File: config.mk
export PLATFORM = asap7
export DESIGN_NAME = avalon_pkt_fifo
export DESIGN_NICKNAME = d
export VERILOG_FILES = /design/src/rtl/avalon_pkt_fifo.sv
export SDC_FILE = /design/constraint.sdc
export NUM_CORES = 1
export LEC_CHECK = 0
export BUFFER_PORTS_ARGS = -buffer_cell BUFx4_ASAP7_75t_R
export CORE_ASPECT_RATIO = 0.5
export CORE_MARGIN = 1.5
export CORE_UTILIZATION = 61
export CORNER = BC
export DETAILED_ROUTE_END_ITERATION = 12
export PLACE_DENSITY = 0.8
export SLEW_MARGIN = 20
export SYNTH_ARGS = -nofsm -noshare
export SYNTH_HDL_FRONTEND = slang
export SYNTH_SLANG_ARGS = --single-unit
File: constraint.sdc
# times in ps, capacitances in fF
create_clock -name clk -period 640 [get_ports clk]
set_clock_uncertainty 10 [all_clocks]
set_input_delay 32 -clock clk [delete_from_list [all_inputs] [get_ports clk]]
set_output_delay 32 -clock clk [all_outputs]
set_load 5 [all_outputs]
File: src/rtl/avalon_pkt_fifo.sv
// Store-and-forward Avalon-ST packet FIFO: packets become visible only once their EOP is stored.
// Define PKT_FIFO_STATS_EN to add saturating committed/dropped packet counters.
module avalon_pkt_fifo #(
    parameter int DATA_W  = 64,
    parameter int EMPTY_W = 3,
    parameter int DEPTH   = 16
) (
    input  logic                     clk,
    input  logic                     rst,
    input  logic [DATA_W-1:0]        in_data,
    input  logic                     in_valid,
    input  logic                     in_sop,
    input  logic                     in_eop,
    input  logic [EMPTY_W-1:0]       in_empty,
    output logic                     in_ready,
    output logic [DATA_W-1:0]        out_data,
    output logic                     out_valid,
    input  logic                     out_ready,
    output logic                     out_sop,
    output logic                     out_eop,
    output logic [EMPTY_W-1:0]       out_empty,
    output logic [$clog2(DEPTH):0]   pkt_count,
    output logic                     drop_pulse
`ifdef PKT_FIFO_STATS_EN
    ,
    output logic [15:0]              pkt_in_cnt,
    output logic [15:0]              pkt_drop_cnt
`endif
);
    localparam int AW     = $clog2(DEPTH);
    localparam int PW     = AW + 1;
    localparam int WORD_W = DATA_W + 2 + EMPTY_W;

    typedef enum logic [1:0] {S_IDLE, S_IN_PKT, S_DROP} state_t;

    state_t          state_q, state_d;
    logic [PW-1:0]   wr_ptr_q, wr_ptr_d;
    logic [PW-1:0]   wr_start_q, wr_start_d;
    logic [PW-1:0]   rd_ptr_q, rd_ptr_d;
    logic [PW-1:0]   pkt_count_q, pkt_count_d;
    logic            drop_q, drop_d;
    logic            in_ready_q;

    logic [WORD_W-1:0] mem [DEPTH];
    logic [WORD_W-1:0] word_in, rd_word;
    logic [AW-1:0]     mem_waddr;
    logic              mem_we, commit, full, rd_xfer;

    function automatic logic [15:0] sat_inc(input logic [15:0] v, input logic en);
        return (en && v != 16'hFFFF) ? v + 16'd1 : v;
    endfunction

    assign word_in   = {in_data, in_sop, in_eop, in_empty};
    assign rd_word   = mem[rd_ptr_q[AW-1:0]];
    assign out_data  = rd_word[WORD_W-1 -: DATA_W];
    assign out_sop   = rd_word[EMPTY_W+1];
    assign out_eop   = rd_word[EMPTY_W];
    assign out_empty = rd_word[EMPTY_W-1:0];
    assign out_valid = (rd_ptr_q != wr_start_q);
    assign in_ready  = in_ready_q;
    assign pkt_count = pkt_count_q;
    assign drop_pulse = drop_q;

    // Fullness uses the registered read pointer, so space freed by a read appears a cycle later.
    assign full    = ((wr_ptr_q - rd_ptr_q) == PW'(DEPTH));
    assign rd_xfer = out_valid & out_ready;

    always_comb begin
        state_d    = state_q;
        wr_ptr_d   = wr_ptr_q;
        wr_start_d = wr_start_q;
        drop_d     = 1'b0;
        mem_we     = 1'b0;
        mem_waddr  = wr_ptr_q[AW-1:0];
        commit     = 1'b0;
        if (in_valid && in_ready_q) begin
            if (state_q != S_IN_PKT) begin
                if (in_sop) begin
                    if (full) begin
                        drop_d   = 1'b1;
                        wr_ptr_d = wr_start_q;
                        state_d  = in_eop ? S_IDLE : S_DROP;
                    end else begin
                        mem_we   = 1'b1;
                        wr_ptr_d = wr_ptr_q + PW'(1);
                        if (in_eop) begin
                            commit     = 1'b1;
                            wr_start_d = wr_ptr_q + PW'(1);
                            state_d    = S_IDLE;
                        end else begin
                            state_d = S_IN_PKT;
                        end
                    end
                end else if (state_q == S_DROP && in_eop) begin
                    state_d = S_IDLE;
                end
            end else if (full) begin
                drop_d   = 1'b1;
                wr_ptr_d = wr_start_q;
                state_d  = in_eop ? S_IDLE : S_DROP;
            end else if (in_sop) begin
                // Restart: discard the partial packet and reuse its slot for the new first word.
                drop_d    = 1'b1;
                mem_we    = 1'b1;
                mem_waddr = wr_start_q[AW-1:0];
                wr_ptr_d  = wr_start_q + PW'(1);
                if (in_eop) begin
                    commit     = 1'b1;
                    wr_start_d = wr_start_q + PW'(1);
                    state_d    = S_IDLE;
                end
            end else begin
                mem_we   = 1'b1;
                wr_ptr_d = wr_ptr_q + PW'(1);
                if (in_eop) begin
                    commit     = 1'b1;
                    wr_start_d = wr_ptr_q + PW'(1);
                    state_d    = S_IDLE;
                end
            end
        end

        rd_ptr_d = rd_xfer ? rd_ptr_q + PW'(1) : rd_ptr_q;
        case ({commit, rd_xfer & out_eop})
            2'b10:   pkt_count_d = pkt_count_q + PW'(1);
            2'b01:   pkt_count_d = pkt_count_q - PW'(1);
            default: pkt_count_d = pkt_count_q;
        endcase
    end

    always_ff @(posedge clk or negedge rst) begin
        if (!rst) begin
            state_q     <= S_IDLE;
            wr_ptr_q    <= '0;
            wr_start_q  <= '0;
            rd_ptr_q    <= '0;
            pkt_count_q <= '0;
            drop_q      <= 1'b0;
            in_ready_q  <= 1'b0;
        end else begin
            state_q     <= state_d;
            wr_ptr_q    <= wr_ptr_d;
            wr_start_q  <= wr_start_d;
            rd_ptr_q    <= rd_ptr_d;
            pkt_count_q <= pkt_count_d;
            drop_q      <= drop_d;
            in_ready_q  <= 1'b1;
        end
    end

    always_ff @(posedge clk) begin
        if (mem_we) mem[mem_waddr] <= word_in;
    end

`ifdef PKT_FIFO_STATS_EN
    logic [15:0] pkt_in_cnt_q, pkt_drop_cnt_q;

    always_ff @(posedge clk or negedge rst) begin
        if (!rst) begin
            pkt_in_cnt_q   <= '0;
            pkt_drop_cnt_q <= '0;
        end else begin
            pkt_in_cnt_q   <= sat_inc(pkt_in_cnt_q, commit);
            pkt_drop_cnt_q <= sat_inc(pkt_drop_cnt_q, drop_d);
        end
    end

    assign pkt_in_cnt   = pkt_in_cnt_q;
    assign pkt_drop_cnt = pkt_drop_cnt_q;
`endif

endmodule
# Word level (Yosys, flattened, before mapping)
# Memories as Yosys holds them, arrays and structs flattened.
# Index checks and enable logic that the tools add are counted.
# Widths: inputs -> output; s select.
op_classes:
  n_div: 0
  multipliers: 0
  n_mux: 42
  n_addsub: 6
  reduce_logical: 7
  shifts: 0
  eq_ne: 9
  magnitude_cmp: 0
  bitwise_logic: 3
ops:
  columns: ["operator", "count"]
  rows:
  - ["$mux 5", 12]
  - ["$add 5x1->5 const B", 4]
  - ["$mux 1", 18]
  - ["$mux 4", 4]
  - ["$mux 2", 7]
  - ["$pmux 5 s2", 1]
  - ["$eq 5x5->1 const B", 1]
  - ["$ne 5x5->1", 1]
  - ["$sub 5x1->5 const B", 1]
  - ["$sub 5x5->5", 1]
  - ["$eq 2x2->1 const B", 2]
  - ["$reduce_and 4->1", 1]
  - ["$ne 3x1->1 const B", 1]
  - ["$ne 3x2->1 const B", 1]
  - ["$reduce_and 3->1", 1]
  - ["$reduce_bool 3->1", 1]
  - ["$and 1x1->1", 2]
  - ["$eq 2x1->1 const B", 1]
  - ["$logic_and 1x1->1", 2]
  - ["$ne 2x1->1 const B", 1]
  - ["$ne 2x2->1 const B", 1]
  - ["$reduce_and 2->1", 1]
  - ["$reduce_bool 2->1", 1]
  - ["$not 1->1", 1]
totals:
  n_memories: 1
  reg_bits: 24
  rom_bits: 0
  mem_bits_rw: 1104
  latch_bits: 0
  out_inout_bits: 77
memory_table:
  columns: ["name", "depth", "width", "rd", "rd_clocked_by_memory_dff", "write_ports", "line_no", "text"]
  rows:
  - ["mem", 16, 69, 1, 0, 1, "44", "logic [WORD_W-1:0] mem [DEPTH];"]

# Depth between registers and ports, before layout
# Gate-level depths: netlist of the first run.
depth:
  word_depth: 8
  mapped_depth: 14
  mapped_depth_nobuf: 11

# Worst setup path before layout of the first run
# Ideal clock, no wire load.
synth_timing:
  path_type: "register to register"
  startpoint: "reg wr_ptr_q[2]"
  endpoint: "reg pkt_count_q[3], in the netlist pkt_count[3]"
  path_buffers: 2
  setup_ps: 14.7
  synth_period_minus_slack_ps: 379.9
  arrival_time_ps: 355.2
  t_required_ps: 615.3
  path_stages_with_launch: 14
  slack_ps: 260.1
  path_cell_list: "DFFASRHQNx1 > INVx1 > AO221x1 > NOR3x1 > BUFx2 > OR3x1 > BUFx2 > AND2x2 > FAx1 > INVx1 > FAx1 > AND3x1 > AO21x1 > XNOR2x2"
synth_via:
  elab_chain_cells: 8
  word_cells_on_any_way: 10
  cone_classes: "add/sub (1); eq/ne (3); mux (5); reduce/logical (1)"
synth_lines:
  columns: ["item", "line_no", "text"]
  rows:
  - ["start, declared", "37", "logic [PW-1:0] wr_ptr_q, wr_ptr_d;"]
  - ["start signal, assigned", "142", "wr_ptr_q <= wr_ptr_d;"]
  - ["$sub 5x5->5 (*)", "65", "assign full = ((wr_ptr_q - rd_ptr_q) == PW'(DEPTH));"]
  - ["$eq 5x5->1 (*)", "65", null]
  - ["$mux 1 (*)", "79", "if (full) begin"]
  - ["$mux 1", "78", "if (in_sop) begin"]
  - ["$mux 1 (*)", "77", "if (state_q != S_IN_PKT) begin"]
  - ["$mux 1 (*)", "76", "if (in_valid && in_ready_q) begin"]
  - ["$eq 2x1->1 / $eq 2x2->1 (equally long branches)", "124", "case ({commit, rd_xfer & out_eop})"]
  - ["$pmux 5 s2 / $reduce_bool 2->1 (equally long branches)", null, null]
  - ["end signal, assigned", "145", "pkt_count_q <= pkt_count_d;"]
  - ["end, declared", "40", "logic [PW-1:0] pkt_count_q, pkt_count_d;"]
# Every way passes the cells marked *; elsewhere a longest branch is shown, timed or not.
# A chain may end at the register's enable or synchronous reset.

# Final worst setup path of the first run
layout_timing:
  startpoint: "reg rd_ptr_q[0]"
  endpoint: "out out_data[18]"
layout_via:
  elab_chain_cells: 1
layout_lines:
  columns: ["item", "line_no", "text"]
  rows:
  - ["start, declared", "39", "logic [PW-1:0] rd_ptr_q, rd_ptr_d;"]
  - ["start signal, assigned", "144", "rd_ptr_q <= rd_ptr_d;"]
  - ["$mem_v2 16x69", null, null]
  - ["end, declared", "16", "output logic [DATA_W-1:0] out_data,"]
# No other way between the ends.

==> impl_metrics.ini, run 1 <==
[status]
status = finished, final reports clean

[grt]
grt_overflow = 0
first_global_vias = 47400
grt_start_max_net_pins = 137
grt_util_all_layers_pct = 12.5
grt_pass1_wl_um = 25000

[detailed_routing]
drt-pass1-iter-count = 4
drt-initial-drc-count = 1243
wl_per_cell_um = 2.51
via_per_inst = 8.22
ant_nets = 0
detail_route_m3_wl_um = 7670
drc = 0
drt-m2-wl_um = 6230
detail_route.wirelength_um = 16100
routed-via-count = 52900
wl_m4_um = 1940

[timing]
worst_pin_slew_ps = 286
clock.fmax_mhz = 1780
post-route-min-period_ps = 562
fin_tns_setup_ps = 0
min_period_over_period_pct = 87.8
worst_slew_margin_rel_pct = 10.7
worst_hold_slack_ps = 7.50
unrepaired_setup_endpoints_after_global_routing = false
final_max_slew_viol_count = 0
setup_viol = 0
final_hold_viol_count = 0

[die]
starting_density_pct = 61.5
die_h_um = 28.3
io_pins = 150
core_region_area_um2 = 1270
die_width_um = 53.5
core.rowCount = 93
die_area_um2 = 1510

[yosys]
yosys_warnings = 1
synth_seq_area_share_pct = 42.5
synthArstFlopShare_pct = 2.13
postSynthAreaPerCell_um2 = 0.128
synth.cell_area_um2 = 779
synth_top_cells_by_count = NAND2x1_ASAP7_75t_R, DFFHQNx1_ASAP7_75t_R, OA21x2_ASAP7_75t_R, AO21x1_ASAP7_75t_R, INVx1_ASAP7_75t_R
ys_ff_latch = 1128
post_synth_main_area_contributors = DFFHQNx1_ASAP7_75t_R, NAND2x1_ASAP7_75t_R, OA21x2_ASAP7_75t_R
yosys_most_used_dff = DFFHQNx1_ASAP7_75t_R
yosysTopAreaCell = DFFHQNx1_ASAP7_75t_R
synthMostInstantiatedCell = NAND2x1_ASAP7_75t_R
synth_top_cell_area_share_pct = 41.3
gate_count_after_technology_mapping = 6093
synth.distinct_cells = 39

[placed_design]
dpl_hpwl_um = 9230
place_area_um2 = 769
numPlacedInstances = 6105
port_buffers = 149
finalWeightedCongestion = 0.553

[power_and_ir_drop]
peakVddDrop_uv = 9000
p_per_area_nw_per_um2 = 18400
internal_pwr_total_uw = 9990
power.share.clock_pct = 14.6
power.share.switching_pct = 33.3
sequentialPowerShare_pct = 37.9
switch_pwr_uw = 4980
comb_power_share_pct = 47.4
power.leakage_uw = 0.537

[setup_path]
worstPathArrival_ps = 520
critPathLaunch = rd_ptr_q[0]$_DFFE_PN0P_
reg2reg_depth = 9
regToRegStartpoint = rd_ptr_q[0]$_DFFE_PN0P_
crit_path_max_incr_delay_ps = 91
path_cells = BUFx6f -> BUFx3 -> OA211x2 -> OR3x1 -> OA21x2 -> AO21x1 -> BUFx4
cp_data_required_time_ps = 598
cp-end-kind = primary output
worst_path_max_delay_cell = BUFx3_ASAP7_75t_R
critical_setup_path_kind = flip-flop to primary output
worstPathMaxFanout = 122
start_kind = flip-flop

[clocking]
cts_num_sinks = 1128
cts_root_buf = BUFx16f_ASAP7_75t_R
worst_skew_pair.late_latency_ps = 73
resized_after_cts = 0
clock_tree_from_tritoncts = done
clk_pin_slew_ps = 18
maximum_count_of_clock_buffers_along_a_single_path = 3
cts_buffers = 49
clock_tree.htree_level_count = 2

[min_path]
hp-start = in_data[21]
path_type_of_the_worst_min_delay_path = primary input to flip-flop
min_delay_path_depth = 4

[flow_run]
cap_viol_max_count = 0

[layout]
antennaDiodeCount = 0
layout-area-overhead-vs-synth_pct = 4.58
post-route-cell-area_um2 = 815
n_fill_cell = 6231
design.final.nets = 6190
finalNonFillerCells = 6435
multi_input_comb_area_um2 = 383
layout-drive-gt1-share_pct = 35.1
sequential_cell_area_um2 = 331
## worst paths after layout
path                                            end  slack (ps)
max                                    out_data[18]          78
min                            mem[5][26]$_DFFE_PP_           7
max reg2reg                    mem[7][11]$_DFFE_PP_         139
min reg2reg                   mem[14][31]$_DFFE_PP_          34
max in group asynchronous   rd_ptr_q[0]$_DFFE_PN0P_         573
min in group asynchronous  pkt_count[4]$_DFFE_PN0P_          20
## layer usage
layer  track usage (%)  share of wire, %
M7                   0                 0
M6                   0                 0
M5                1.42               1.8
M4                2.14                12
M3                25.1                48
M2                32.0                39
## worst max-delay path, delay by kind of cell, from the launching register on
| kind | cells | cell delay, ps |
|---|---|---|
| AO/OA/AOI/OAI | 3 | 96 |
| buffers and inverters | 3 | 153 |
| flip-flops | 1 | 66 |
| AND/OR/NAND/NOR | 1 | 22 |
## per-stage QoR
stage                     total power, uW  utilization, %  setup slack, ps
after floorplan                     11900               -              260
after global placement              12600            60.6              177
after detailed placement            12700            60.6              172
after CTS                           14900            64.2              123
after global routing                15400            64.3             88.1
final                               15000            64.3             78.4
## flip-flops by register name, indices dropped and copies added (netlist names)
signal,cells
rd_ptr_q,5
wr_start_q,5
mem,1104
pkt_count,5
wr_ptr_q,5
state_q,2
drop_pulse,1
in_ready,1
## cell usage in the layout (no fill, tap or decap), types with 32 or more instances in the layout
cell type             Yosys  final
OA21x2_ASAP7_75t_R      948    948
DFFHQNx1_ASAP7_75t_R   1104   1104
OR2x2_ASAP7_75t_R        47     47
INVx1_ASAP7_75t_R       407    404
AO21x1_ASAP7_75t_R      550    546
BUFx24_ASAP7_75t_R        0     51
AND3x1_ASAP7_75t_R       83     83
NOR2x1_ASAP7_75t_R      286    286
BUFx4_ASAP7_75t_R         2    149
NAND2x1_ASAP7_75t_R    1230   1230
AND2x2_ASAP7_75t_R      140    140
OA211x2_ASAP7_75t_R     393    393
BUFx3_ASAP7_75t_R        61     73
AOI21x1_ASAP7_75t_R      32     32
OAI21x1_ASAP7_75t_R      90     90
BUFx6f_ASAP7_75t_R       42     40
OR3x1_ASAP7_75t_R       145    145
BUFx2_ASAP7_75t_R       387    243
## power by group through the flow
| stage | registers, uW | logic [uW] | clock network (uW) |
|---|---|---|---|
| after floorplan | 5670 | 6180 | 0 |
| after global placement | 5760 | 6880 | 0 |
| after detailed placement | 5780 | 6940 | 0 |
| after CTS | 5680 | 7040 | 2190 |
| after global routing | 5740 | 7360 | 2260 |
| final | 5680 | 7100 | 2190 |
## cell families after synthesis
kind of cell / share of synthesized area [%]
xor gates and xnor gates: 0.477
other: 0.00561
AOI/OAI and AO/OA: 26.7
adders and majority gates: 0.0692
buffers and inverters: 8.38
DFF: 42.5
and+or+nand+nor: 21.9
## area by class of cell
type / instances / area share [%]
clock buffers: 76 / 3.28
well taps: 281 / 1.01
inverters: 409 / 2.21
repair buffers: 503 / 5.61
clock inverters: 14 / 0.152
multi-input cells: 3999 / 47.0
tie cells: 25 / 0.134
flip-flops and latches: 1128 / 40.6
## what timing repair did
item	4_1_cts	5_1_grt
hold buffers	238	0
setup buffers	0	0
hold endpoints to repair	1134	0
No activity file was read; power rests on OpenSTA's default activity.
==> run 2, diff against run 1 <==
Settings changed: CORE_UTILIZATION 61 to 50, PLACE_DENSITY 0.8 to 0.68.
==> run 2 against run 1 <==
Final area rose by 0.70%; wire length rose by 5.1%; clock-buffer cell count fell by 3; worst setup slack got worse by 12 ps; total power rose by 0.65%; register-to-register slack improved by 23 ps; fmax fell by 2.1%; largest power group unchanged; highest routed layer unchanged.
==> impl_metrics.ini, run 2 (synthesis gave the netlist of run 1 again) <==
[status]
status = finished, final reports clean

[clocking]
cts_hold_repair.buffers = 284
post-cts-setup-buffer-count = 0
resized_after_cts = 0
clock_tree_from_tritoncts = done
cts_root_buf = BUFx16f_ASAP7_75t_R
clock_tree.htree_level_count = 2
cts_num_sinks = 1128
worst_skew_pair.late_latency_ps = 76
maximum_count_of_clock_buffers_along_a_single_path = 3
cts_buffers = 51
clk_pin_slew_ps = 18

[timing]
setup_viol = 0
unrepaired_setup_endpoints_after_global_routing = false
worst_pin_slew_ps = 257
fin_tns_setup_ps = 0
post-route-min-period_ps = 574
final_hold_viol_count = 0
final_max_slew_viol_count = 0
worst_slew_margin_rel_pct = 19.5
min_period_over_period_pct = 89.7
fin_ws_ps = 66.1
clock.fmax_mhz = 1740

[grt]
grt_start_max_net_pins = 131
grt_overflow = 0
first_global_vias = 47300
grt_pass1_wl_um = 25900
grt_util_all_layers_pct = 10.8

[setup_path]
rrSetupSlack_ps = 162
worst_path_max_delay_cell = OA211x2_ASAP7_75t_R
critical-path-top-cell-by-count = BUFx6f_ASAP7_75t_R
path_cells = BUFx6f -> BUFx16f -> BUFx6f -> OA211x2 -> OR3x1 -> OA21x2 -> AO21x1 -> BUFx4
worstPathMaxFanout = 89
cp_data_required_time_ps = 598
reg2reg_depth = 9
critical_path_depth = 8
critical_setup_path_kind = flip-flop to primary output
buffering_stage_count_on_the_worst_path_with_inverters_included = 4
critPathTopFamily = buffers and inverters
worstPathArrival_ps = 532
regToRegStartpoint = rd_ptr_q[2]$_DFFE_PN0P_
crit_path_max_incr_delay_ps = 70
cp-end-kind = primary output
r2r_endpoint = mem[7][31]$_DFFE_PP_
start_kind = flip-flop

[min_path]
hp-start = in_data[13]
path_type_of_the_worst_min_delay_path = primary input to flip-flop
timing.hold.worst_endpoint = mem[5][18]$_DFFE_PP_
min_delay_path_depth = 4

[power_and_ir_drop]
p_per_area_nw_per_um2 = 18400
peakVddDrop_uv = 8030
power.leakage_uw = 0.541
totalPowerFinal_uw = 15100

[layout]
finalNonFillerCells = 6507
regMostFlops = mem
layout-drive-gt1-share_pct = 35.6
final_cell_mix = NAND2x1_ASAP7_75t_R, DFFHQNx1_ASAP7_75t_R, OA21x2_ASAP7_75t_R, AO21x1_ASAP7_75t_R, INVx1_ASAP7_75t_R
flip_flop_count_of_the_largest_register_all_copies_and_words_added = 1104
design.final.nets = 6235
layout_commonest_cell = NAND2x1_ASAP7_75t_R
layout-area-overhead-vs-synth_pct = 5.31
antennaDiodeCount = 0

[detailed_routing]
drt-pass1-iter-count = 6
detail_route_m3_wl_um = 8110
ant_nets = 0
wl_per_cell_um = 2.61
drt-initial-drc-count = 1098
routed-via-count = 52900
drt-m2-wl_um = 7130
drc = 0
wl_m4_um = 1480
detail_route.wirelength_um = 17000
via_per_inst = 8.13

[die]
core.rowCount = 102
core_region_area_um2 = 1540
die_h_um = 30.9
die_area_um2 = 1820
starting_density_pct = 50.7
io_pins = 150
die_width_um = 58.8

[placed_design]
numPlacedInstances = 6126
dpl_hpwl_um = 9650
port_buffers = 149
dp_worst_setup_slack_ps = 181
finalWeightedCongestion = 0.555

[flow_run]
cap_viol_max_count = 0
## run 2: report_power, final
part	switching [uW]	internal, uW	leakage [uW]
combinational	3180	3990	0.360
sequential	894	4780	0.152
clock	961	1270	0.0289
total	5030	10000	0.541
## run 2: worst max path at each step
stage                                       start                  endpoint  slack [ps]
after floorplan           wr_ptr_q[2]$_DFFE_PN0P_  pkt_count[3]$_DFFE_PN0P_         260
after global placement    rd_ptr_q[2]$_DFFE_PN0P_      mem[0][22]$_DFFE_PP_         182
after detailed placement  rd_ptr_q[2]$_DFFE_PN0P_      mem[0][25]$_DFFE_PP_         181
after CTS                 rd_ptr_q[0]$_DFFE_PN0P_              out_data[35]         107
after global routing      rd_ptr_q[0]$_DFFE_PN0P_              out_data[26]          71
final                     rd_ptr_q[0]$_DFFE_PN0P_              out_data[21]          66
## run 2: metrics by stage
stage               instance area [um2]  hold slack (ps)  util [%]
floorplan                           780             5.10         -
global placement                    769             30.9      50.0
detailed placement                  769             31.8      50.1
CTS                                 819           0.0595      53.3
global route                        821             3.85      53.4
finish                              821             10.0      53.4
## run 2: metal layers
layer	share of wire (%)	GRT usage (%)	up-vias
M4	8.7	1.49	234
M2	42	27.9	29800
M5	1.4	1.09	0
M3	48	21.9	2694
M7	0	0	-
M6	0	0	0
M1	-	-	20200
## run 2: final cells by class
class	instances	area (um2)
clock buffers	73	26.6
clock inverters	19	2.54
fillers	7617	716
inverters	409	18.0
multi-input cells	3999	383
flip-flops and latches	1128	331
well taps	308	8.98
tie cells	25	1.09
repair buffers	546	49.4
## run 2: worst min-delay path, cell delays in order
cell and delay (ps):
BUFx2_ASAP7_75t_R 11, BUFx4_ASAP7_75t_R 17, BUFx2_ASAP7_75t_R 26, AO21x1_ASAP7_75t_R 21
==> run 3, diff against run 2 <==
Settings changed: HOLD_SLACK_MARGIN from default to 12.0.
==> run 3 against run 2 <==
Clock power about the same; highest routed layer unchanged; non-clock buffer count up 75; total power rose by 0.12%; largest cell class unchanged; final area increased by 0.67%; register-to-register slack worse by 4 ps.
==> impl_metrics.ini, run 3 (synthesis gave the netlist of run 1 again) <==
[status]
status = finished, final reports clean

[placed_design]
dpl_hpwl_um = 9650
finalWeightedCongestion = 0.555
dp_worst_setup_slack_ps = 181
port_buffers = 149
place_area_um2 = 769

[detailed_routing]
routed-via-count = 53400
detail_route.wirelength_um = 17100
drt-pass1-iter-count = 4
drt-initial-drc-count = 1122
wl_per_cell_um = 2.59
ant_nets = 0
via_per_inst = 8.12
drc = 0

[layout]
antennaDiodeCount = 0
final_cell_mix = NAND2x1_ASAP7_75t_R, DFFHQNx1_ASAP7_75t_R, OA21x2_ASAP7_75t_R, AO21x1_ASAP7_75t_R, INVx1_ASAP7_75t_R
design.final.nets = 6310
layout_commonest_cell = NAND2x1_ASAP7_75t_R
regMostFlops = mem
post-route-cell-area_um2 = 826
layout-drive-gt1-share_pct = 36.4
layout-area-overhead-vs-synth_pct = 6.01
postLayoutCoreUtil_pct = 53.8
flip_flop_count_of_the_largest_register_all_copies_and_words_added = 1104

[min_path]
path_type_of_the_worst_min_delay_path = primary input to flip-flop

[setup_path]
buffering_stage_count_on_the_worst_path_with_inverters_included = 4
start_kind = flip-flop
worst_path_max_delay_cell = DFFASRHQNx1_ASAP7_75t_R
cp-end-kind = primary output
critPathTopFamily = buffers and inverters
cp_data_required_time_ps = 598
path_cells = BUFx6f -> BUFx16f -> BUFx6f -> AND2x2 -> AO21x1 -> OA21x2 -> OAI21x1 -> OA21x2 -> AO21x1 -> BUFx4
worstPathMaxFanout = 89
crit_path_max_incr_delay_ps = 62
worstPathArrival_ps = 538
critical_setup_path_kind = flip-flop to primary output

[timing]
min_period_over_period_pct = 90.6
worst_slew_margin_rel_pct = 16.7
final_hold_viol_count = 0
setup_viol = 0
fin_tns_setup_ps = 0
unrepaired_setup_endpoints_after_global_routing = false
post-route-min-period_ps = 580
final_max_slew_viol_count = 0
clock.fmax_mhz = 1720
worst_pin_slew_ps = 267
worst_hold_slack_ps = 20.7
fin_ws_ps = 59.9

[grt]
grt_pass1_wl_um = 26000
grt_util_all_layers_pct = 10.9
first_global_vias = 47700
grt_start_max_net_pins = 131
grt_overflow = 0

[power_and_ir_drop]
p_per_area_nw_per_um2 = 18300
power.leakage_uw = 0.544
peakVddDrop_uv = 8120

[die]
die_area_um2 = 1820
starting_density_pct = 50.7
die_width_um = 58.8
core.rowCount = 102
core_region_area_um2 = 1540
die_h_um = 30.9
io_pins = 150

[clocking]
clk_pin_slew_ps = 19
maximum_count_of_clock_buffers_along_a_single_path = 3
worst_skew_pair.late_latency_ps = 78
clock_tree_from_tritoncts = done
cts_hold_repair.buffers = 359
post-cts-setup-buffer-count = 0
cts_buffers = 51
resized_after_cts = 0
cts_num_sinks = 1128
cts_root_buf = BUFx16f_ASAP7_75t_R
clock_tree.htree_level_count = 2

[flow_run]
cap_viol_max_count = 0
## run 3: layout make-up
type	count	area [um2]
clock buffer	73	26.6
clock inverter	19	2.54
fill	7658	710
inverter	409	18.0
multi-input combinational	3999	383
sequential	1128	331
tap	308	8.98
tie	25	1.09
timing repair buffer	621	54.9
## run 3: final timing paths
check	start	end	slack, ps	cells past startpoint
setup / recovery	rd_ptr_q[0]$_DFFE_PN0P_	out_data[26]	60	10
hold / removal	in_data[27]	mem[1][32]$_DFFE_PP_	21	5
setup reg to reg	rd_ptr_q[2]$_DFFE_PN0P_	mem[7][31]$_DFFE_PP_	158	9
hold reg to reg	mem[2][62]$_DFFE_PP_	mem[2][62]$_DFFE_PP_	34	2
max in group asynchronous	rst	rd_ptr_q[1]$_DFFE_PN0P_	566	7
min in group asynchronous	rst	pkt_count[0]$_DFFE_PN0P_	29	7
## run 3: routing by layer
layer  up-vias  wire length (um)  GRT usage (%)
M4         232              1520           1.48
M3        2756              8180           22.1
M7           -                 0        0.00610
M1       20300                 -              -
M5           0               233           1.09
M6           0                 0        0.00334
M2       30200              7120           28.0
## run 3: per-stage QoR
stage,cells,total power (uW)
global route,6582,15500
floorplan,6117,11900
finish,6582,15100
CTS,6577,15100
global placement,6124,12700
detailed placement,6126,12800
## run 3: power breakdown
| part | switching [uW] | total (uW) | internal (uW) |
|---|---|---|---|
| sequential | 895 | 5670 | 4770 |
| clock | 961 | 2230 | 1270 |
| combinational | 3180 | 7190 | 4000 |
| total | 5040 | 15100 | 10000 |
## run 3: worst reg2reg max path: cells and delay by family (launching register included)
kind / cells / stage delay, ps
compound gates: 3 / 102
buf+inv: 3 / 115
flops: 1 / 46
simple gates: 3 / 201
